## config.mk

```make
export PLATFORM = asap7
export DESIGN_NAME = chunked_zext_adder
export DESIGN_NICKNAME = d
export VERILOG_FILES = /design/src/rtl/arith_pkg.sv /design/src/rtl/ripple_chunk_adder.sv /design/src/rtl/chunked_zext_adder.sv
export SDC_FILE = /design/constraint.sdc
export NUM_CORES = 1
export LEC_CHECK = 0
export BUFFER_PORTS_ARGS = -buffer_cell BUFx2_ASAP7_75t_R
export CAP_MARGIN = 10
export CORE_MARGIN = 1.5
export CORE_UTILIZATION = 27
export CORNER = TC
export CTS_CLUSTER_DIAMETER = 40
export CTS_CLUSTER_SIZE = 20
export DETAILED_ROUTE_END_ITERATION = 10
export PLACE_DENSITY = 0.5
export SYNTH_ARGS = -nofsm -noshare
export SYNTH_HDL_FRONTEND = slang
export SYNTH_SLANG_ARGS = --single-unit
```

## constraint.sdc

```tcl
# times in ps, capacitances in fF
create_clock -name clk -period 640 [get_ports clk]
set_input_delay 32 -clock clk [delete_from_list [all_inputs] [get_ports clk]]
set_output_delay 32 -clock clk [all_outputs]
set_load 5 [all_outputs]
```

## src/rtl/arith_pkg.sv

```systemverilog
// ============================================================================
// Module   : arith_pkg
// Purpose  : Shared types and elaboration helpers for the chunked adders.
// Revision : 1.0 - initial release
// ============================================================================
`default_nettype none

package arith_pkg;

    typedef enum logic [1:0] {
        ST_IDLE = 2'd0,
        ST_ADD  = 2'd1,
        ST_DONE = 2'd2
    } state_t;

    function automatic int ceil_div(input int num, input int den);
        return (num + den - 1) / den;
    endfunction

    // A single-chunk configuration still needs a one-bit index.
    function automatic int idx_width(input int count);
        return (count > 1) ? $clog2(count) : 1;
    endfunction

endpackage

`default_nettype wire

```

## src/rtl/ripple_chunk_adder.sv

```systemverilog
// ============================================================================
// Module   : ripple_chunk_adder
// Purpose  : Combinational WIDTH-bit unsigned ripple adder with carry in/out.
// Revision : 1.0 - initial release
// ============================================================================
`default_nettype none

module ripple_chunk_adder #(
    parameter int WIDTH = 8
) (
    input  logic [WIDTH-1:0] a,
    input  logic [WIDTH-1:0] b,
    input  logic             cin,
    output logic [WIDTH-1:0] sum,
    output logic             cout
);

    logic [WIDTH:0] w_carry;

    assign w_carry[0] = cin;

    for (genvar i = 0; i < WIDTH; i++) begin : g_bit
        assign sum[i]       = a[i] ^ b[i] ^ w_carry[i];
        assign w_carry[i+1] = (a[i] & b[i]) | (w_carry[i] & (a[i] ^ b[i]));
    end

    assign cout = w_carry[WIDTH];

endmodule

`default_nettype wire

```

## src/rtl/chunked_zext_adder.sv

```systemverilog
// ============================================================================
// Module   : chunked_zext_adder
// Purpose  : Multi-cycle Sum = A + zext(B), CHUNK bits per clock, valid/ready.
//            Define CHUNK_ADDER_EARLY_EXIT_EN to finish once no carry and no
//            further B bits remain.
// Revision : 1.0 - initial release
// ============================================================================
`default_nettype none

module chunked_zext_adder
    import arith_pkg::*;
#(
    parameter int A_WIDTH = 41,
    parameter int B_WIDTH = 15,
    parameter int CHUNK   = 8
) (
    input  logic               clk,
    input  logic               rst_n,
    input  logic               in_valid,
    output logic               in_ready,
    input  logic [A_WIDTH-1:0] A,
    input  logic [B_WIDTH-1:0] B,
    output logic               out_valid,
    input  logic               out_ready,
    output logic [A_WIDTH:0]   Sum
);

    localparam int c_nchunk = ceil_div(A_WIDTH, CHUNK);
    localparam int c_pad_w  = c_nchunk * CHUNK;
    localparam int c_idx_w  = idx_width(c_nchunk);
    localparam logic [c_idx_w-1:0] c_last_idx = c_idx_w'(c_nchunk - 1);

    if (B_WIDTH > A_WIDTH) begin : g_width_check
        $error("chunked_zext_adder: B_WIDTH must not exceed A_WIDTH");
    end

    state_t               r_state;
    state_t               w_state_next;
    logic [c_pad_w-1:0]   r_a;
    logic [c_pad_w-1:0]   r_b;
    logic [c_pad_w:0]     r_sum;
    logic [c_pad_w:0]     w_sum_next;
    logic                 r_carry;
    logic [c_idx_w-1:0]   r_idx;
    logic [CHUNK-1:0]     w_a_chunk;
    logic [CHUNK-1:0]     w_b_chunk;
    logic [CHUNK-1:0]     w_chunk_sum;
    logic                 w_cout;
    logic                 w_last;
    logic                 w_early;
    logic                 w_accept;
    logic                 w_unused;
    int unsigned          w_base;

    assign w_base    = 32'(r_idx) * CHUNK;
    assign w_a_chunk = CHUNK'(r_a >> w_base);
    assign w_b_chunk = CHUNK'(r_b >> w_base);
    assign w_last    = (r_idx == c_last_idx);
    assign w_accept  = in_valid && in_ready;

    ripple_chunk_adder #(
        .WIDTH (CHUNK)
    ) u_chunk_adder (
        .a    (w_a_chunk),
        .b    (w_b_chunk),
        .cin  (r_carry),
        .sum  (w_chunk_sum),
        .cout (w_cout)
    );

`ifdef CHUNK_ADDER_EARLY_EXIT_EN
    logic w_b_hi_zero;

    // Nothing left to add once the carry dies and B has no higher bits.
    always_comb begin
        w_b_hi_zero = 1'b1;
        for (int j = 0; j < c_nchunk; j++) begin
            if ((j > int'(r_idx)) && (r_b[j*CHUNK +: CHUNK] != '0)) begin
                w_b_hi_zero = 1'b0;
            end
        end
        w_early = (r_state == ST_ADD) && !w_cout && w_b_hi_zero;
    end
`else
    assign w_early = 1'b0;
`endif

    always_comb begin
        w_sum_next = r_sum;
        for (int j = 0; j < c_nchunk; j++) begin
            if (j == int'(r_idx)) begin
                w_sum_next[j*CHUNK +: CHUNK] = w_chunk_sum;
            end else if (w_early && (j > int'(r_idx))) begin
                w_sum_next[j*CHUNK +: CHUNK] = r_a[j*CHUNK +: CHUNK];
            end
        end
        // Top bit of the padded result holds the final carry when no pad exists.
        if (w_last) begin
            w_sum_next[c_pad_w] = w_cout;
        end
    end

    always_ff @(posedge clk) begin
        if (!rst_n) begin
            r_a     <= '0;
            r_b     <= '0;
            r_sum   <= '0;
            r_carry <= 1'b0;
            r_idx   <= '0;
        end else if (w_accept) begin
            r_a     <= c_pad_w'(A);
            r_b     <= c_pad_w'(B);
            r_sum   <= '0;
            r_carry <= 1'b0;
            r_idx   <= '0;
        end else if (r_state == ST_ADD) begin
            r_sum   <= w_sum_next;
            r_carry <= w_cout;
            r_idx   <= r_idx + c_idx_w'(1);
        end
    end

    always_ff @(posedge clk) begin
        if (!rst_n) begin
            r_state <= ST_IDLE;
        end else begin
            r_state <= w_state_next;
        end
    end

    always_comb begin
        w_state_next = r_state;
        case (r_state)
            ST_IDLE: if (in_valid)             w_state_next = ST_ADD;
            ST_ADD:  if (w_last || w_early)    w_state_next = ST_DONE;
            ST_DONE: if (out_ready)            w_state_next = ST_IDLE;
            default:                           w_state_next = ST_IDLE;
        endcase
    end

    always_comb begin
        in_ready  = (r_state == ST_IDLE);
        out_valid = (r_state == ST_DONE);
    end

    assign Sum      = r_sum[A_WIDTH:0];
    assign w_unused = ^r_sum;

endmodule

`default_nettype wire
```

# Word level (Yosys, flattened, before mapping)
# Cells that the tools add are included.
[classes]
n_addsub = 1
eq_ne = 11
n_shift = 2
mux = 9
n_bitwise = 41
reduce_logical = 11
[ops]
columns = ["cell", "count"]
rows = [
  [">> shifter 41 x 6 -> 8 bit", 1],
  ["2-to-1 mux 8 bit", 4],
  ["AND 1 bit", 16],
  ["bitwise XOR 1 bit", 16],
  [">> shifter 15 x 6 -> 8 bit", 1],
  ["equality test 3 bit (first input constant)", 4],
  ["AND reduction 2 bit", 6],
  ["2-to-1 mux 2 bit", 4],
  ["bitwise OR 1 bit", 8],
  ["case mux 2 bit (3 select lines)", 1],
  ["inequality test 2 bit (second input constant)", 2],
  ["adder 3 x 1 -> 3 bit (second input constant)", 1],
  ["equality test 2 x 3 -> 1 bit (first input constant)", 1],
  ["equality test 3 bit (second input constant)", 1],
  ["logical NOT 3 bit", 1],
  ["AND reduction 3 bit", 1],
  ["equality test 2 x 1 -> 1 bit (second input constant)", 1],
  ["equality test 2 bit (second input constant)", 1],
  ["logical NOT 2 bit", 1],
  ["inequality test 2 x 1 -> 1 bit (second input constant)", 1],
  ["OR reduction 2 bit", 1],
  ["logical AND 1 bit", 1],
  ["NOT 1 bit", 1],
]
[word_totals]
ff_bits = 104
in_bits = 60
output_inout_bits = 44
word_cells = 86

# Logic depth before layout (Yosys ltp)
# Gate-level depths: netlist (run 1).
[depth]
depth_word = 18
ltp_mapped = 21
mapped_depth_nobuf = 19

# Cells and area by module
# Synthesis (run 1) repeated with hierarchy kept, for this count alone.
[unflattened]
hier_cells = 544
hier_area_um2 = 70.130
[by_module_without_submodules]
columns = ["module", "n_inst", "cells_each", "area_per_inst_um2", "seq_area_each_um2"]
rows = [
  ["chunked_zext_adder", 1, 520, 67.330, 30.326],
  ["ripple_chunk_adder", 1, 24, 2.799, 0.000],
]

# Worst setup path after synthesis (run 1)
# No wires, ideal clock.
[synth_timing]
kind = "reg-to-reg"
start = "register r_idx[1]"
end = "register r_sum[15]"
setup_time_ps = 20.4
arrival_time_ps = 578.9
t_required_ps = 619.6
slack_ps = 40.8
path_stages_with_launch = 21
synth_period_minus_slack_ps = 599.2
path_cell_list = "DFFHQNx1 BUFx6f BUFx4f BUFx2 OA21x2 OA222x2 FAx1 FAx1 INVx1 FAx1 INVx1 FAx1 INVx1 FAx1 INVx1 FAx1 INVx1 FAx1 INVx1 FAx1 OA211x2"
[synth_via]
elab_chain_len = 18
word_cells_on_any_way = 35
cone_classes = "eq/ne: 1; shift: 2; mux: 1; bitwise: 30; reduce/logical: 1"
[synth_lines]
columns = ["item", "line", "text"]
rows = [
  ["from (decl)", "chunked_zext_adder.sv:44", "logic [c_idx_w-1:0] r_idx;"],
  ["from (signal assigned)", "chunked_zext_adder.sv:119", "r_idx <= r_idx + c_idx_w'(1);"],
  [">> shifter 41 x 6 -> 8 bit / >> shifter 15 x 6 -> 8 bit (equally long branches)", "chunked_zext_adder.sv:56, chunked_zext_adder.sv:57", ""],
  ["bitwise XOR 1 bit", "ripple_chunk_adder.sv:24", "assign w_carry[i+1] = (a[i] & b[i]) | (w_carry[i] & (a[i] ^ b[i]));"],
  ["AND 1 bit", "ripple_chunk_adder.sv:24", ""],
  ["bitwise OR 1 bit", "ripple_chunk_adder.sv:24", ""],
  ["AND 1 bit", "ripple_chunk_adder.sv:24", ""],
  ["bitwise OR 1 bit", "ripple_chunk_adder.sv:24", ""],
  ["AND 1 bit", "ripple_chunk_adder.sv:24", ""],
  ["bitwise OR 1 bit", "ripple_chunk_adder.sv:24", ""],
  ["[... 3 more ...]", "--", ""],
  ["bitwise OR 1 bit", "ripple_chunk_adder.sv:24", ""],
  ["AND 1 bit", "ripple_chunk_adder.sv:24", ""],
  ["bitwise OR 1 bit", "ripple_chunk_adder.sv:24", ""],
  ["AND 1 bit", "ripple_chunk_adder.sv:24", ""],
  ["bitwise OR 1 bit", "ripple_chunk_adder.sv:24", ""],
  ["bitwise XOR 1 bit (*)", "ripple_chunk_adder.sv:23", "assign sum[i] = a[i] ^ b[i] ^ w_carry[i];"],
  ["named net u_chunk_adder.sum[7]", "ripple_chunk_adder.sv:14", "output logic [WIDTH-1:0] sum,"],
  ["2-to-1 mux 8 bit (*)", "chunked_zext_adder.sv:91", "if (j == int'(r_idx)) begin"],
  ["to (signal assigned)", "chunked_zext_adder.sv:117", "r_sum <= w_sum_next;"],
  ["to (decl)", "chunked_zext_adder.sv:41", "logic [c_pad_w:0] r_sum;"],
]
# The timed path passes the listed nets; every way through them passes the cells marked *. The select of a mux whose other input is x is not followed.
# A chain may end at the register's enable or synchronous reset.

# Worst setup path after layout (run 1)
[layout_timing]
start = "register r_idx[0]"
end = "register r_sum[23]"
# The elaborated chain is that of the path after synthesis.

==> metrics.cfg, run 1 <==
[logic_synthesis]
yosysUniqueCellTypes=26
syn_avg_cell_area_um2=0.133
syn-num-nets=595
netlist.area_leader.share_pct=43.2
ys_ff_latch=104
yosysMostFrequentCell=OA211x2
synthArstFlopShare_pct=0
synthCells=527
ys_seq_area_share_pct=43.2
synth_top_area_cell=DFFHQNx1
yosys_warnings=1
synthTopCellsByCount=113 x OA211x2, 104 x DFFHQNx1, 94 x NAND2x1, 71 x INVx1, 25 x BUFx2
synth_ff_type=DFFHQNx1
netlist_area_um2=70.2
ys_top_cells_by_area=DFFHQNx1 43%, OA211x2 19%, NAND2x1 12%

[critical_path]
r2r_cells=19
crit_path_end=r_sum[23]$_SDFFE_PP0P_
timing.rr.end=r_sum[23]$_SDFFE_PP0P_
critical_path_class=register to register
startpoint=r_idx[0]$_SDFFE_PP0P_
cp_data_required_time_ps=696
ff2ff_setup_slack_ps=48
r2r_start=r_idx[0]$_SDFFE_PP0P_
crit_arrival_ps=647
end_kind=register
cp_max_fo=8
start_kind=register

[global_routing]
grtUsageTotal_pct=5.33
grt_max_degree=68
grt_pass1_vias=4806
grt_pass1_wl_um=2480
overflow=0

[route]
drc=0
num_vias=5034
drt-initial-drc-count=110
ant_nets=0
drt-pass1-iter-count=4
wl_per_cell_um=2.05
via_per_inst=6.37
drt_wl_total_um=1620

[timing]
slew_headroom_pct=41.7
grt_setup_unrepaired=false
hold_viol_final=0
hold_slack_ps=3.94
setup_viol=0
worst_pin_slew_ps=187
layout_min_cycle_time_ps=592
slew_violations=0
clock_skew_ps=5.56
timing.fmax_mhz=1690
finalCritPeriodShare_pct=92.4
setup-tns-final_ps=0

[place]
place.gp.congestion=0.531
dp_hpwl_um=1210
placed_area_um2=77.4
port_buffers=103

[floorplanning]
die_area_um2=366
start_util_pct=27.4
dieHeight_um=19.1
io_pins=104
die_w_um=19.1
core_um2=256
std_cell_rows=59

[cells_and_area]
drive_above_1_share_pct=51.9
insertedDiodeCount=0
final_cell_area_um2=84.7
nets=735
utilization_pct=33.0
area_growth_pct=20.6

[cts]
clkSlewWorstSetupHoldPaths_ps=33
clockRootBuffer=BUFx4
cts_sinks=104
clk_latency_ps=69
cts_tree=built
cts_buffers=9
cts_max_path_buffers=2
cts-resized-gates=0
htree_levels=3

[flow_run]
maxCapViolations=0

[status]
run_status=completed

[power]
pwr_density_cell_nw_per_um2=5270
p_leak_uw=0.0759
vdd_ir_drop_max_v=0.00166

[min_path]
hold_class=input pin to register
hp-start=out_ready

## per-layer routing
layer	global-route usage, %	share of wire [%]	wire length (µm)	vias to the layer above
M7	0	0	0	-
M4	1.88	6.7	108	50
M1	-	-	-	2025
M3	10.1	46	738	231
M2	12.6	44	720	2728
M5	1.53	3.3	53	0
M6	0	0	0	0
## how the worst min path moves through the flow
stage	end	slack [ps]	cells after the start
finish	r_state[1]$_SDFFE_PN0P_	4	4
global placement	r_a[28]$_SDFFE_PN0P_	68	2
floorplan	r_b[0]$_SDFFE_PN0P_	51	1
CTS	r_state[1]$_SDFFE_PN0P_	3	4
global route	r_state[1]$_SDFFE_PN0P_	0.6	4
detailed placement	r_a[12]$_SDFFE_PN0P_	68	2
## final cells by class
type                       count  area (µm²)
timing repair buffer         171        12.7
clock buffer                  12        2.23
fill                        1234         172
sequential                   104        30.3
clock inverter                 4       0.919
multi-input combinational    308        31.8
tap                          118        3.44
inverter                      73        3.27
## metrics by stage
stage          setup slack [ps]  cells  total power, µW
2_1_floorplan              40.8    527              280
3_3_place_gp               59.5    717              300
3_5_place_dp               48.9    717              300
4_1_cts                    47.4    790              449
5_1_grt                    11.9    790              459
6_report                   48.5    790              446
## where the power goes
group | switching [µW] | internal, µW | total, µW
logic | 42.3 | 43.2 | 85.6
registers | 7.67 | 203 | 211
clock network | 72.5 | 77.1 | 150
## critical path, cell delays in order (launching register included)
cell and delay, ps:
DFFHQNx1 73, INVx1 30, NAND2x1 39, OA222x2 50, FAx1 28, FAx1 29
INVx1 19, FAx1 24, INVx1 18, FAx1 24, INVx1 18, FAx1 24
INVx1 18, FAx1 24, INVx1 18, FAx1 24, INVx1 19, FAx1 42
BUFx3 28, OA211x2 26
## what timing repair did
item | CTS | global route
endpoints found under the hold margin | 57 | 0
setup buffers | 0 | 0
hold buffers | 57 | 0
endpoints found under the setup margin | 0 | 0
## logic make-up (layout without fill, tap and decap cells)
| kind of cell | count (synthesis) | count (layout) | synth area share (%) |
|---|---|---|---|
| compound gates | 144 | 144 | 22.9 |
| simple gates | 155 | 155 | 19.9 |
| fa+ha+maj | 8 | 8 | 2.33 |
| buf+inv | 115 | 260 | 11.5 |
| xor+xnor | 1 | 1 | 0.228 |
| flops | 104 | 104 | 43.2 |
## registers in the layout (all words and copies together), names as in the netlist
register / count
r_a: 41
r_sum: 42
r_carry: 1
r_b: 15
r_state: 2
r_idx: 3
## cell usage in the layout (no fill, tap or decap), drive strengths merged
cell     count
AND2        19
AND3         6
AND4         1
AO21        24
BUF        183
CKINVDC      2
DFFHQN     104
FA           8
INV         75
NAND2       96
NOR2         1
OA21         6
OA211      113
OA222        1
OR2         17
OR3          9
OR4          3
OR5          3
XNOR2        1
No activity file was read; power rests on OpenSTA's default activity.
==> run 2, diff against run 1 <==
--- a/config.mk
+++ b/config.mk
@@ -14,6 +14,7 @@
 export CTS_CLUSTER_SIZE = 20
 export DETAILED_ROUTE_END_ITERATION = 10
 export PLACE_DENSITY = 0.5
+export RECOVER_POWER = 100
 export SYNTH_ARGS = -nofsm -noshare
 export SYNTH_HDL_FRONTEND = slang
 export SYNTH_SLANG_ARGS = --single-unit
==> metrics.cfg, run 2 (synthesized netlist as in run 1, its figures left out) <==
[floorplanning]
die_area_um2=366
core_um2=256
die_w_um=19.1
std_cell_rows=59
dieHeight_um=19.1
start_util_pct=27.4
io_pins=104

[timing]
setup-tns-final_ps=0
setup_viol=0
grt_setup_unrepaired=false
worst_pin_slew_ps=306
slew_violations=0
timing.fmax_mhz=1680
clock_skew_ps=5.47
layout_min_cycle_time_ps=594
slew_headroom_pct=4.49
finalCritPeriodShare_pct=92.8
hold_viol_final=0

[global_routing]
grtUsageTotal_pct=5.33
grt_pass1_wl_um=2480
overflow=0
grt_pass1_vias=4806
grt_max_degree=68

[route]
drt_wl_total_um=1620
drc=0
ant_nets=0
drt-pass1-iter-count=3
drt-initial-drc-count=106
num_vias=5044
via_per_inst=6.38
wl_per_cell_um=2.06

[critical_path]
critical_path_class=register to register
start_kind=register
r2r_start=r_idx[0]$_SDFFE_PP0P_
cp_max_fo=8
cp_data_required_time_ps=696
crit_arrival_ps=650
ff2ff_setup_slack_ps=46
r2r_cells=19
timing.rr.end=r_sum[23]$_SDFFE_PP0P_
end_kind=register

[cts]
htree_levels=3
clockRootBuffer=BUFx4
cts_buffers=9
clkSlewWorstSetupHoldPaths_ps=33
cts_setup_buffers=0
cts_max_path_buffers=2
postCtsHoldBufs=57
cts_tree=built
cts_sinks=104
clk_latency_ps=69
cts-resized-gates=0

[min_path]
hp-start=out_ready
hold_class=input pin to register
min_path_cells=4
hold_path_end=r_state[1]$_SDFFE_PN0P_

[cells_and_area]
nets=735
top_register=r_sum
insertedDiodeCount=0
drive_above_1_share_pct=51.8
largest_reg_flops=42
fillers=1239
layout_common_cells=168 x BUFx2, 113 x OA211x2, 104 x DFFHQNx1, 95 x NAND2x1, 71 x INVx1
top_regs=r_sum (42), r_a (41), r_b (15)
area_growth_pct=20.2
utilization_pct=32.9
layout_commonest_cell=BUFx2

[power]
clockPowerShare_pct=33.6
pwr-share-seq_pct=47.4
pwr_density_cell_nw_per_um2=5280
p_leak_uw=0.0753
power.internal_uw=323
p_sw_share_pct=27.4
p_sw_uw=122
vdd_ir_drop_max_v=0.00166
comb_power_share_pct=19.1

[place]
port_buffers=103
dp_hpwl_um=1210
place.gp.congestion=0.531

[flow_run]
maxCapViolations=0

[status]
run_status=completed

[run 2: changes by cell type in the layout (fill, tap and decap cells not counted)]
cell,change
BUFx3,-7
NAND2x1,+1
AND2x2,+1
BUFx6f,-1
AND2x4,-1
BUFx2,+8
NAND2x2,-1
[run 2: metrics by stage]
| step | instances | area (µm²) | hold slack (ps) | worst slack (ps) | power [µW] |
|---|---|---|---|---|---|
| floorplan | 527 | 70.2 | 51.4 | 40.8 | 280 |
| global placement | 717 | 77.4 | 67.7 | 59.5 | 300 |
| detailed placement | 717 | 77.4 | 67.8 | 48.9 | 300 |
| CTS | 790 | 84.7 | 2.73 | 47.4 | 449 |
| global route | 790 | 84.4 | 0.636 | 10.3 | 459 |
| finish | 790 | 84.4 | 4.09 | 45.8 | 446 |
[run 2: routing by layer]
layer | up-vias | wire length, µm | track usage, %
M4 | 50 | 110 | 1.88
M5 | 0 | 53 | 1.53
M7 | - | 0 | 0
M6 | 0 | 0 | 0
M3 | 236 | 742 | 10.1
M2 | 2733 | 717 | 12.6
M1 | 2025 | - | -
[run 2: worst max-delay path by stage]
| stage | from | to | slack (ps) |
|---|---|---|---|
| 2_1_floorplan | r_idx[1]$_SDFFE_PP0P_ | r_sum[15]$_SDFFE_PP0P_ | 41 |
| 5_1_grt | r_idx[0]$_SDFFE_PP0P_ | r_sum[23]$_SDFFE_PP0P_ | 10 |
| 3_3_place_gp | r_idx[0]$_SDFFE_PP0P_ | r_sum[7]$_SDFFE_PP0P_ | 60 |
| 6_report | r_idx[0]$_SDFFE_PP0P_ | r_sum[23]$_SDFFE_PP0P_ | 46 |
| 4_1_cts | r_idx[0]$_SDFFE_PP0P_ | r_sum[23]$_SDFFE_PP0P_ | 47 |
| 3_5_place_dp | r_idx[0]$_SDFFE_PP0P_ | r_sum[31]$_SDFFE_PP0P_ | 49 |
[run 2: area by class of cell]
class / instances / area, µm² / area share [%]
Tap cell: 118 / 3.44 / 4.08
Sequential cell: 104 / 30.3 / 35.9
Inverter: 73 / 3.27 / 3.87
Clock buffer: 12 / 2.23 / 2.64
Timing Repair Buffer: 171 / 12.5 / 14.8
Clock inverter: 4 / 0.919 / 1.09
Multi-Input combinational cell: 308 / 31.7 / 37.6
[run 2: critical path, cell delays in order (launching register included)]
cell and delay (ps):
DFFHQNx1 73, INVx1 30, NAND2x1 39, OA222x2 50, FAx1 28, FAx1 29
INVx1 19, FAx1 24, INVx1 18, FAx1 24, INVx1 19, FAx1 24
INVx1 18, FAx1 24, INVx1 18, FAx1 24, INVx1 19, FAx1 41
BUFx2 31, OA211x2 27
[run 2: power by group through the flow]
stage | Sequential (µW) | Combinational, µW | Clock (µW)
after floorplan | 217 | 62.8 | 0
after global placement | 220 | 80.1 | 0
after detailed placement | 220 | 80.3 | 0
after CTS | 211 | 86.6 | 152
after global routing | 212 | 90.0 | 157
final | 211 | 85.0 | 150
